===== src/rtl/cpu_pkg.sv =====
// Shared CPU pipeline types: register address, the zero register and the
// multiply/divide occupancy FSM state encoding.
package cpu_pkg;

    typedef logic [4:0] reg_addr_t;

    localparam reg_addr_t REG_ZERO = 5'd0;

    typedef enum logic {
        HZ_IDLE,
        HZ_BUSY
    } hz_state_t;

endpackage


===== src/rtl/muldiv_tracker.sv =====
// Multiply/divide occupancy tracker: an IDLE/BUSY FSM with a down-counter.
// MulDivBusy is high for exactly LAT-1 cycles after the start edge. Only
// instantiated when HAZARD_MULDIV_EN is defined.
module muldiv_tracker
    import cpu_pkg::*;
#(
    parameter int unsigned MUL_LAT = 4,
    parameter int unsigned DIV_LAT = 32
) (
    input  logic clk,
    input  logic rst_n,
    input  logic MulStart_EX,
    input  logic DivStart_EX,
    output logic MulDivBusy
);

    localparam int unsigned CNT_W = (DIV_LAT > 1) ? $clog2(DIV_LAT) : 1;
    localparam logic [CNT_W-1:0] MUL_INIT = CNT_W'(MUL_LAT - 1);
    localparam logic [CNT_W-1:0] DIV_INIT = CNT_W'(DIV_LAT - 1);
    localparam logic [CNT_W-1:0] CNT_ONE  = CNT_W'(1);

    hz_state_t        state_q, state_d;
    logic [CNT_W-1:0] cnt_q, cnt_d;

    // State and counter registers; reset aborts any operation in flight.
    always_ff @(posedge clk or negedge rst_n) begin
        if (!rst_n) begin
            state_q <= HZ_IDLE;
            cnt_q   <= '0;
        end else begin
            state_q <= state_d;
            cnt_q   <= cnt_d;
        end
    end

    // Next-state: divide wins over multiply; starts while busy are ignored.
    always_comb begin
        state_d = state_q;
        cnt_d   = cnt_q;
        unique case (state_q)
            HZ_IDLE: begin
                if (DivStart_EX) begin
                    state_d = HZ_BUSY;
                    cnt_d   = DIV_INIT;
                end else if (MulStart_EX) begin
                    state_d = HZ_BUSY;
                    cnt_d   = MUL_INIT;
                end
            end
            HZ_BUSY: begin
                cnt_d = cnt_q - CNT_ONE;
                if (cnt_q == CNT_ONE) begin
                    state_d = HZ_IDLE;
                end
            end
            default: begin
                state_d = HZ_IDLE;
                cnt_d   = '0;
            end
        endcase
    end

    assign MulDivBusy = (state_q == HZ_BUSY);

endmodule


===== src/rtl/hazard_ctrl.sv =====
// ID-stage hazard and stall controller: load-use stalls, taken-branch
// flushes and HI/LO stalls behind the multi-cycle multiply/divide unit.
// Define HAZARD_MULDIV_EN to build the multiply/divide occupancy tracker;
// without it MulDivBusy is tied low and the HI/LO inputs are ignored.
module hazard_ctrl
    import cpu_pkg::*;
#(
    parameter int unsigned MUL_LAT = 4,
    parameter int unsigned DIV_LAT = 32
) (
    input  logic       clk,
    input  logic       rst_n,
    input  logic [4:0] Rs_ID,
    input  logic [4:0] Rt_ID,
    input  logic       UseRs_ID,
    input  logic       UseRt_ID,
    input  logic       HiLoUse_ID,
    input  logic       MemRead_EX,
    input  logic [4:0] RegWtaddr_EX,
    input  logic       BranchTaken_EX,
    input  logic       MulStart_EX,
    input  logic       DivStart_EX,
    output logic       PCWrite_en,
    output logic       IFID_Write_en,
    output logic       IFID_Flush,
    output logic       IDEX_Flush,
    output logic       MulDivBusy
);

    logic load_use;
    logic hilo_stall;
    logic stall;

`ifdef HAZARD_MULDIV_EN
    muldiv_tracker #(
        .MUL_LAT(MUL_LAT),
        .DIV_LAT(DIV_LAT)
    ) u_muldiv_tracker (
        .clk        (clk),
        .rst_n      (rst_n),
        .MulStart_EX(MulStart_EX),
        .DivStart_EX(DivStart_EX),
        .MulDivBusy (MulDivBusy)
    );

    assign hilo_stall = HiLoUse_ID && MulDivBusy;
`else
    // Single-cycle multiply/divide: no occupancy to track.
    logic unused_muldiv;
    assign unused_muldiv = ^{clk, rst_n, MulStart_EX, DivStart_EX, HiLoUse_ID};
    assign MulDivBusy    = 1'b0;
    assign hilo_stall    = 1'b0;
`endif

    // A load writing $zero never creates a real dependency.
    assign load_use = MemRead_EX && (reg_addr_t'(RegWtaddr_EX) != REG_ZERO) &&
                      ((UseRs_ID && (Rs_ID == RegWtaddr_EX)) ||
                       (UseRt_ID && (Rt_ID == RegWtaddr_EX)));

    assign stall = load_use || hilo_stall;

    // Pipeline control: taken branch discards the ID instruction, so it beats stall.
    always_comb begin
        PCWrite_en    = 1'b1;
        IFID_Write_en = 1'b1;
        IFID_Flush    = 1'b0;
        IDEX_Flush    = 1'b0;
        if (BranchTaken_EX) begin
            IFID_Flush = 1'b1;
            IDEX_Flush = 1'b1;
        end else if (stall) begin
            PCWrite_en    = 1'b0;
            IFID_Write_en = 1'b0;
            IDEX_Flush    = 1'b1;
        end
    end

endmodule


===== config.mk =====
export PLATFORM = asap7
export DESIGN_NAME = hazard_ctrl
export DESIGN_NICKNAME = d
export VERILOG_FILES = /design/src/rtl/cpu_pkg.sv /design/src/rtl/muldiv_tracker.sv /design/src/rtl/hazard_ctrl.sv
export SDC_FILE = /design/constraint.sdc
export NUM_CORES = 1
export LEC_CHECK = 0
export BUFFER_PORTS_ARGS = -buffer_cell BUFx2_ASAP7_75t_R
export CAP_MARGIN = 25
export CORE_AREA = 1 1 5.1 5.3
export CORNER = BC
export DETAILED_ROUTE_END_ITERATION = 6
export DIE_AREA = 0 0 6.1 6.3
export GPL_ROUTABILITY_DRIVEN = 0
export PLACE_DENSITY_LB_ADDON = 0.15
export REMOVE_ABC_BUFFERS = 1
export SLEW_MARGIN = 20
export SYNTH_ARGS = -nofsm -noshare
export SYNTH_HDL_FRONTEND = slang
export SYNTH_HIERARCHICAL = 1
export SYNTH_MINIMUM_KEEP_SIZE = 0
export SYNTH_SLANG_ARGS = --single-unit

===== constraint.sdc =====
# times in ps, capacitances in fF
create_clock -name vclk -period 100
set_input_delay 5 -clock vclk [all_inputs]
set_output_delay 5 -clock vclk [all_outputs]
set_load 5 [all_outputs]

==> out/qor.csv, run 1 <==
stage,metric,value,unit
worst_setup_path,CP max FO,2,
die,row count,15,
detailed_routing,Antenna Nets Post-Route,0,
detailed_routing,DR top layer,M5,
cts,Post CTS Setup Buffer Count,0,
sta,Final Critical Period,111,ps
status,failing checks,setup timing,
sta,Hold WS,41.4,ps
sta,Max-slew headroom,94.1,%
die,core area,16.4,µm²
finish,Finished Layout Cells,74,
sta,RSZ-0062 raised after global routing,yes,
worst_setup_path,Worst setup EP type,output port,
sta,Setup-failing EPs final,3,
cts,cts-stage hold buffer count,0,
finish,storage element area,0,µm²
sta,max-slew violations,0,
power,leak pwr,4.38,nW
die,die height,6.30,µm
die,die area,38.4,µm²
detailed_routing,M2 Wirelength,20,µm
global_route,total congestion overflow,0,
power,VDD IR max,0.00151,V
global_route,first-pass GRT wire length,125,µm
global_route,vias in the first global route,340,
status,status,"complete, but fails checks",
worst_setup_path,"delay-heaviest family, CP",compound AO/OA/AOI/OAI gates,
detailed_routing,M3 WL,29,µm
sta,Worst Tran Pin Value,18.9,ps
die,Top-Level Pins,29,
power,power per cell area,12300,nW/µm²
finish,antenna cells,0,
finish,final net count,70,
worst_setup_path,CP required,95,ps
synth,register area share after synthesis,0,%
worst_setup_path,max incr delay on CP,22,ps
worst_hold_path,hold path depth,2,
detailed_routing,# DRC,0,
die,die extent in x,6.10,µm
detailed_routing,vias per cell,3.65,
finish,Final Core Density,37.0,%
global_route,Overall Global Routing Usage,2.50,%
global_route,largest net degree at the start of global routing,4,
worst_setup_path,"critical path, cell by cell","BUFx3, XNOR2x2, AND4x1, AO22x2, AO21x2, BUFx6f",
finish,layout cell share with drive strength beyond 1,81.8,%
placed_design,dpl cells,74,
finish,FFs & Latches,0,
worst_hold_path,hold_sp,BranchTaken_EX,
detailed_routing,Vias,270,
worst_setup_path,buffers and inverters on the worst path,2,
die,Initial Util,18.0,%
worst_hold_path,Worst Hold End,IFID_Flush,
sta,final worst slack,-11.0,ps
worst_hold_path,hold crit path type,input pin to output port,
synth,synth warn,32,
finish,Layout area overhead,105,%
synth,Synth Instances,24,
worst_setup_path,WP data arrival,106,ps
synth,"Avg Cell Area, Syn",0.123,µm²
sta,Fmax,9010,MHz
detailed_routing,routed wl M4,14,µm
synth,Post-Synthesis Cell Area,2.96,µm²
detailed_routing,Post-Route WL,73,µm
worst_setup_path,Critical Path Start Type,input pin,
flow_run,max_cap viols,0,
detailed_routing,drt first pass iters,1,
worst_setup_path,CP max-delay cell,AND4x1,
placed_design,IO buf count,23,
detailed_routing,Avg WL per Cell,0.986,µm
worst_setup_path,Crit Path Class,input pin to output port,
sta,endpoints failing hold,0,
synth,synth unique cells,12,
detailed_routing,DR iter-0 viols,0,
sta,period utilization,111,%
finish,clkbuf count,0,
layer usage:
metal  up-vias  GRT usage, %
M7           -             0
M6           0             0
M5           0          1.52
M4          10          1.83
M3          24          4.39
M2         124          4.69
M1         112             -
worst max-delay path by stage:
stage                    startpoint       endpoint  slack, ps  cells past startpoint
detailed placement  RegWtaddr_EX[4]     IDEX_Flush        -20                      6
global route        RegWtaddr_EX[4]     IDEX_Flush        -13                      6
floorplan                  Rs_ID[1]  IFID_Write_en         -2                      4
CTS                 RegWtaddr_EX[1]     IDEX_Flush        -11                      6
global placement    RegWtaddr_EX[4]     IDEX_Flush        -20                      6
finish                     Rt_ID[4]     IDEX_Flush        -11                      6
power breakdown:
group          leakage (nW)  total [W]  switching (W)  internal, W
registers                 0          0              0            0
clock network             0          0              0            0
logic                  4.38  0.0000749      0.0000232    0.0000517
cells in the mapped netlist:
| library cell | n | area share [%] |
|---|---|---|
| AO22x2 | 1 | 4.9 |
| TIELOx1 | 1 | 1.5 |
| XNOR2x1 | 3 | 18 |
| BUFx2 | 3 | 7.4 |
| OA21x2 | 1 | 3.4 |
| OR4x2 | 1 | 3.9 |
| AND4x1 | 2 | 6.9 |
| XNOR2x2 | 7 | 38 |
| AND2x2 | 2 | 5.9 |
| INVx1 | 1 | 1.5 |
| AO21x2 | 1 | 3.4 |
| NAND3x1 | 1 | 5.4 |
cell type report:
class | count | area [µm²]
fill | 104 | 10.3
inverter | 1 | 0.0437
tap | 30 | 0.875
multi-input combinational | 19 | 2.65
timing repair buffer | 23 | 2.45
tie | 1 | 0.0437
what timing repair did:
item                                    4_1_cts  5_1_grt
resized for setup                            24        3
endpoints found under the hold margin         0        0
endpoints found under the setup margin        3        3
pin swaps                                    13       10
placed cells by master (no fill, tap or decap):
cell type,n
AO22x2,1
TIELOx1,1
AO21x2,1
INVx1,1
XNOR2x2,7
BUFx3,6
OA21x2,1
XNOR2x1,3
AND2x2,2
BUFx4f,2
AND4x1,2
BUFx2,10
BUFx6f,3
OR4x2,1
BUFx12f,2
NAND3x1,1
kinds of logic after synthesis:
family / share of synthesized area, %
AND/OR/NAND/NOR: 22.2
AO/OA/AOI/OAI: 11.8
other: 1.48
XOR/XNOR: 55.7
buffers and inverters: 8.87
stage by stage:
step	setup WS [ps]	cell area (µm²)	setup TNS, ps	power, W
after floorplan	-1.98	2.74	-3.95	0.0000358
after global placement	-20.2	5.29	-58.2	0.0000633
after detailed placement	-20.3	5.29	-59.4	0.0000634
after CTS	-11.3	5.90	-30.1	0.0000730
after global routing	-13.5	6.07	-38.9	0.0000776
final	-11.0	6.07	-30.4	0.0000749
No activity file was read; power rests on OpenSTA's default activity.
==> inputs of run 2 (changes only) <==
--- a/config.mk
+++ b/config.mk
@@ -7,8 +7,9 @@
 export LEC_CHECK = 0
+export ABC_AREA = 1
 export BUFFER_PORTS_ARGS = -buffer_cell BUFx2_ASAP7_75t_R
 export CAP_MARGIN = 25
-export CORE_AREA = 1 1 5.1 5.3
+export CORE_AREA = 1 1 5.8 6
 export CORNER = BC
 export DETAILED_ROUTE_END_ITERATION = 6
-export DIE_AREA = 0 0 6.1 6.3
+export DIE_AREA = 0 0 6.8 7
 export GPL_ROUTABILITY_DRIVEN = 0
==> constraint.sdc (replaced) <==
# times in ps, capacitances in fF
create_clock -name vclk -period 100
set_input_delay 10 -clock vclk [all_inputs]
set_output_delay 10 -clock vclk [all_outputs]
set_load 5 [all_outputs]
==> run 2 against run 1 <==
- critical path type unchanged
- largest power group unchanged
- die area is 24% higher
- synthesized cell count is 88% higher
- non-clock buffer count is 7 higher
- utilization is 5.3 points higher
- the flow still finishes with violations (setup timing)
- critical endpoint is now IFID_Write_en
- first-iteration DRC count stayed put
- total power is 73% higher
- highest routed layer unchanged
==> out/qor.csv, run 2 <==
stage,metric,value,unit
sta,Fmax,8270,MHz
global_route,Overall Global Routing Usage,2.67,%
detailed_routing,Vias,415,
global_route,first-pass GRT wire length,170,µm
worst_setup_path,CP max FO,2,
global_route,vias in the first global route,476,
die,row count,18,
sta,Setup-failing EPs final,3,
die,core area,23.1,µm²
detailed_routing,# DRC,0,
die,die area,47.6,µm²
finish,antenna cells,0,
power,leak pwr,7.29,nW
synth,register area share after synthesis,0,%
detailed_routing,Post-Route WL,94,µm
sta,Max-slew headroom,93.1,%
detailed_routing,Avg WL per Cell,0.870,µm
die,Top-Level Pins,29,
synth,synth unique cells,14,
sta,Worst Tran Pin Value,22.0,ps
finish,clkbuf count,0,
worst_setup_path,Crit Path Class,input pin to output port,
power,VDD IR max,0.00337,V
status,status,"complete, but fails checks",
worst_setup_path,"critical path, cell by cell","BUFx2, XOR2x2, NOR2x1, NAND3x1, AOI21x1, NAND2x2, BUFx6f",
finish,Final Core Density,42.3,%
sta,endpoints failing hold,0,
synth,main area contributors after synthesis,"XNOR2x1, XNOR2x2, XOR2x2, NAND2x1, NOR3x1",
sta,RSZ-0062 raised after global routing,yes,
sta,final worst slack,-20.9,ps
global_route,total congestion overflow,0,
worst_hold_path,hold_sp,BranchTaken_EX,
finish,fillcell total,137,
die,Initial Util,23.0,%
sta,Hold WS,49.9,ps
worst_setup_path,Critical Path Start Type,input pin,
synth,top cell type's share of synthesized area,16.4,%
detailed_routing,Antenna Nets Post-Route,0,
finish,FFs & Latches,0,
synth,"Avg Cell Area, Syn",0.118,µm²
worst_hold_path,hold path depth,2,
flow_run,max_cap viols,0,
die,die extent in x,6.80,µm
finish,storage element area,0,µm²
detailed_routing,vias per cell,3.84,
worst_setup_path,CP required,90,ps
sta,Final Critical Period,121,ps
worst_hold_path,Worst Hold End,IFID_Flush,
detailed_routing,drt first pass iters,1,
worst_setup_path,max incr delay on CP,25,ps
status,failing checks,setup timing,
finish,layout cell share with drive strength beyond 1,59.7,%
worst_hold_path,hold crit path type,input pin to output port,
synth,synth warn,32,
sta,period utilization,121,%
synth,most instantiated library cell after synthesis,NAND2x1,
power,power per cell area,13300,nW/µm²
worst_setup_path,WP data arrival,111,ps
power,Final Power,0.000130,W
placed_design,IO buf count,23,
finish,"commonest cells after routing, fill and taps aside","BUFx3, BUFx2, NAND2x1",
synth,Synth Instances,45,
synth,Post-Synthesis Cell Area,5.32,µm²
worst_setup_path,CP max-delay cell,XOR2x2,
die,die height,7,µm
placed_design,hpwl dp,91.9,µm
finish,final net count,98,
global_route,largest net degree at the start of global routing,5,
synth,leading area contributor after synthesis,XNOR2x1,
worst_setup_path,Worst setup EP type,output port,
finish,"commonest non-fill, non-tap cell in the layout",BUFx3,
finish,Layout area overhead,83.6,%
detailed_routing,DR iter-0 viols,0,
sta,max-slew violations,0,
-- run 2: cell count changes after synthesis, moves of 2 or more --
| cell | change |
|---|---|
| AND2x2 | -2 |
| AND4x1 | -2 |
| INVx1 | +4 |
| NAND2x1 | +6 |
| NAND2x2 | +3 |
| NOR2x1 | +5 |
| NOR3x1 | +3 |
| XNOR2x1 | +2 |
| XNOR2x2 | -2 |
| XOR2x2 | +5 |
-- run 2: layout make-up --
type | instances | area [µm²] | area share [%]
timing repair buffer | 30 | 3.62 | 37.0
tie | 1 | 0.0437 | 0.448
multi-input combinational | 36 | 4.84 | 49.6
inverter | 5 | 0.219 | 2.24
tap | 36 | 1.05 | 10.7
-- run 2: cells by family after synthesis --
group / Yosys count / share of synthesized area (%)
simple gates: 18 / 38.4
xor+xnor: 15 / 46.6
buf+inv: 8 / 8.22
compound gates: 3 / 6.03
other cells: 1 / 0.822
-- run 2: worst max-delay path, delay by kind of cell --
kind	cells	cell delay, ps
buffers and inverters	2	28
AND/OR/NAND/NOR	3	34
XOR/XNOR	1	25
AO/OA/AOI/OAI	1	13
-- run 2: stage by stage --
stage	area [µm²]	setup WS, ps	std cells	setup TNS [ps]
floorplan	5.10	1.14	42	0
CTS	9.48	-21.1	106	-62.1
global route	9.77	-24.5	108	-72.1
global placement	8.09	-31.9	104	-92.6
detailed placement	8.09	-31.6	104	-91.7
finish	9.77	-20.9	108	-60.1
-- run 2: report_power, final --
group | internal [W] | switching [W] | total [W]
clock network | 0 | 0 | 0
registers | 0 | 0 | 0
logic | 0.0000794 | 0.0000501 | 0.000130
-- run 2: repair_timing --
item | 4_1_cts | 5_1_grt
pin swaps | 15 | 13
hold buffers | 0 | 0
setup buffers | 2 | 2
gates resized for setup | 33 | 3
endpoints found under the setup margin | 3 | 3
gates cloned | 0 | 0
-- run 2: worst max-delay path by stage --
stage | depth (start not counted) | endpoint | from | slack [ps]
6_report | 7 | IFID_Write_en | Rs_ID[4] | -21
4_1_cts | 8 | PCWrite_en | RegWtaddr_EX[0] | -21
5_1_grt | 7 | IFID_Write_en | RegWtaddr_EX[2] | -25
2_1_floorplan | 5 | IFID_Write_en | Rs_ID[0] | 1
3_3_place_gp | 8 | PCWrite_en | RegWtaddr_EX[2] | -32
3_5_place_dp | 8 | PCWrite_en | RegWtaddr_EX[2] | -32
-- run 2: metal layers --
layer	routed length, µm	share of wire, %	vias to the layer above	track usage, %
M1	-	-	177	-
M2	26	28	197	4.76
M3	45	48	26	5.68
M4	9	9.6	15	0.928
M5	13	14	0	1.60
M6	0	0	0	0
M7	0	0	-	0
==> inputs of run 3 (changes only) <==
- CORE_AREA: 1 1 5.8 6 -> 1 1 5.1 5.3
- DIE_AREA: 0 0 6.8 7 -> 0 0 6.1 6.3
==> run 3 against run 2 <==
- worst hold slack is essentially flat
- combinational power decreased by 8%
- utilization is 13 points higher
- fmax is 0.26% higher
- via count fell by 5.5%
- critical endpoint is now PCWrite_en
- non-clock buffer count shrank 4
- total power down 7.6%
- critical path depth is the same
- global-route usage grew 0.48 points
- sequential cell count is the same
- worst setup slack improved by 0.32 ps
- the flow still finishes with violations (setup timing)
- routed wire length stayed put
==> out/qor.csv, run 3 (synthesis results as in run 2) <==
stage,metric,value,unit
status,status,"complete, but fails checks",
status,failing checks,setup timing,
detailed_routing,DR iter-0 viols,0,
worst_setup_path,CP max FO,2,
global_route,GR Layer Usage M3,6.43,%
power,Final Power,0.000120,W
worst_setup_path,Critical Path Start Type,input pin,
detailed_routing,vias per cell,4.00,
global_route,M4 GRT Util,1.49,%
worst_setup_path,max incr delay on CP,24,ps
placed_design,IO buf count,23,
placed_design,dpl cells,98,
finish,fillcell total,103,
finish,Final Cell Area,9.03,µm²
worst_hold_path,Worst Hold End,IFID_Flush,
finish,antenna cells,0,
worst_setup_path,Crit Path Class,input pin to output port,
finish,layout cell share with drive strength beyond 1,57.4,%
power,leak pwr,6.73,nW
detailed_routing,Antenna Nets Post-Route,0,
placed_design,placed instance area,7.92,µm²
die,core area,16.4,µm²
sta,max-slew violations,0,
finish,Layout area overhead,69.6,%
worst_setup_path,"delay-heaviest family, CP",simple AND/OR/NAND/NOR gates,
sta,endpoints failing hold,0,
flow_run,max_cap viols,0,
global_route,Overall Global Routing Usage,3.15,%
finish,final net count,94,
worst_setup_path,buffers and inverters on the worst path,2,
die,die extent in x,6.10,µm
worst_setup_path,WP data arrival,111,ps
power,VDD IR max,0.00228,V
sta,final worst slack,-20.6,ps
global_route,GRT busiest layer,M3,
sta,Fmax,8290,MHz
global_route,first-pass GRT wire length,161,µm
die,Initial Util,32.4,%
die,die height,6.30,µm
sta,Max-slew headroom,93.2,%
cts,Post CTS Setup Buffer Count,0,
finish,"commonest cells after routing, fill and taps aside","BUFx2, BUFx3, NAND2x1, BUFx6f",
power,power per cell area,13300,nW/µm²
global_route,largest net degree at the start of global routing,5,
finish,clkbuf count,0,
worst_setup_path,"critical path, cell by cell","BUFx3, XOR2x2, NOR2x1, NAND3x1, AOI21x1, NAND2x2, BUFx6f",
detailed_routing,Post-Route WL,94,µm
worst_hold_path,hold path depth,2,
sta,period utilization,121,%
sta,Worst Tran Pin Value,21.9,ps
sta,Final Critical Period,121,ps
sta,Setup-failing EPs final,3,
worst_setup_path,Worst setup EP type,output port,
finish,Finished Layout Cells,98,
detailed_routing,Vias,392,
detailed_routing,Avg WL per Cell,0.959,µm
global_route,vias in the first global route,441,
finish,storage element area,0,µm²
die,row count,15,
global_route,total congestion overflow,0,
sta,RSZ-0062 raised after global routing,yes,
die,die area,38.4,µm²
finish,area of the multi-input gates,4.84,µm²
finish,Final Core Density,55.0,%
finish,FFs & Latches,0,
placed_design,hpwl dp,89.5,µm
die,Top-Level Pins,29,
worst_hold_path,hold_sp,BranchTaken_EX,
worst_setup_path,CP required,90,ps
global_route,GR Layer Usage M2,5.10,%
finish,"commonest non-fill, non-tap cell in the layout",BUFx2,
worst_setup_path,CP max-delay cell,XOR2x2,
worst_hold_path,hold crit path type,input pin to output port,
detailed_routing,# DRC,0,
detailed_routing,drt first pass iters,1,
## run 3: changes by cell type in the layout (fill, tap and decap cells not counted)
cell     previous run  this run
BUFx12f             5         3
BUFx2               8         9
BUFx3              12         7
BUFx4f              2         1
BUFx6f              3         6
## run 3: what timing repair did
item | CTS | global route
setup endpoints to repair | 3 | 3
cloned | 0 | 0
hold buffers | 0 | 0
pin swaps | 20 | 13
gates resized for setup | 30 | 5
## run 3: worst max-delay path by stage
stage | start | endpoint | slack, ps | cells after the start
floorplan | Rs_ID[0] | IFID_Write_en | 1 | 5
global placement | RegWtaddr_EX[4] | PCWrite_en | -31 | 7
detailed placement | RegWtaddr_EX[4] | IFID_Write_en | -31 | 7
CTS | RegWtaddr_EX[3] | IFID_Write_en | -23 | 8
global route | RegWtaddr_EX[0] | PCWrite_en | -24 | 7
finish | Rs_ID[0] | PCWrite_en | -21 | 7
## run 3: final cells by class
type | count | share of cell area [%]
Inverter | 5 | 2.42
Multi-Input combinational cell | 36 | 53.6
Tap cell | 30 | 9.69
Tie cell | 1 | 0.485
Timing Repair Buffer | 26 | 33.8
## run 3: where the power goes
part / switching [W] / total, W / internal, W
registers: 0 / 0 / 0
clock network: 0 / 0 / 0
logic: 0.0000491 / 0.000120 / 0.0000706
total: 0.0000491 / 0.000120 / 0.0000706
## run 3: per-stage QoR
stage	setup TNS [ps]	setup slack [ps]	hold WS [ps]
floorplan	0	1.14	20.0
global placement	-89.9	-30.8	49.9
detailed placement	-90.5	-31.2	50.0
CTS	-62.1	-22.8	50.1
global route	-66.6	-24.0	50.9
finish	-56.1	-20.6	49.9
## run 3: routing by layer
layer / share of wire, % / wire (µm) / vias to the layer above
M1: - / - / 169
M2: 30 / 28 / 186
M3: 43 / 40 / 24
M4: 11 / 10 / 13
M5: 15 / 14 / 0
M6: 0 / 0 / 0
M7: 0 / 0 / -
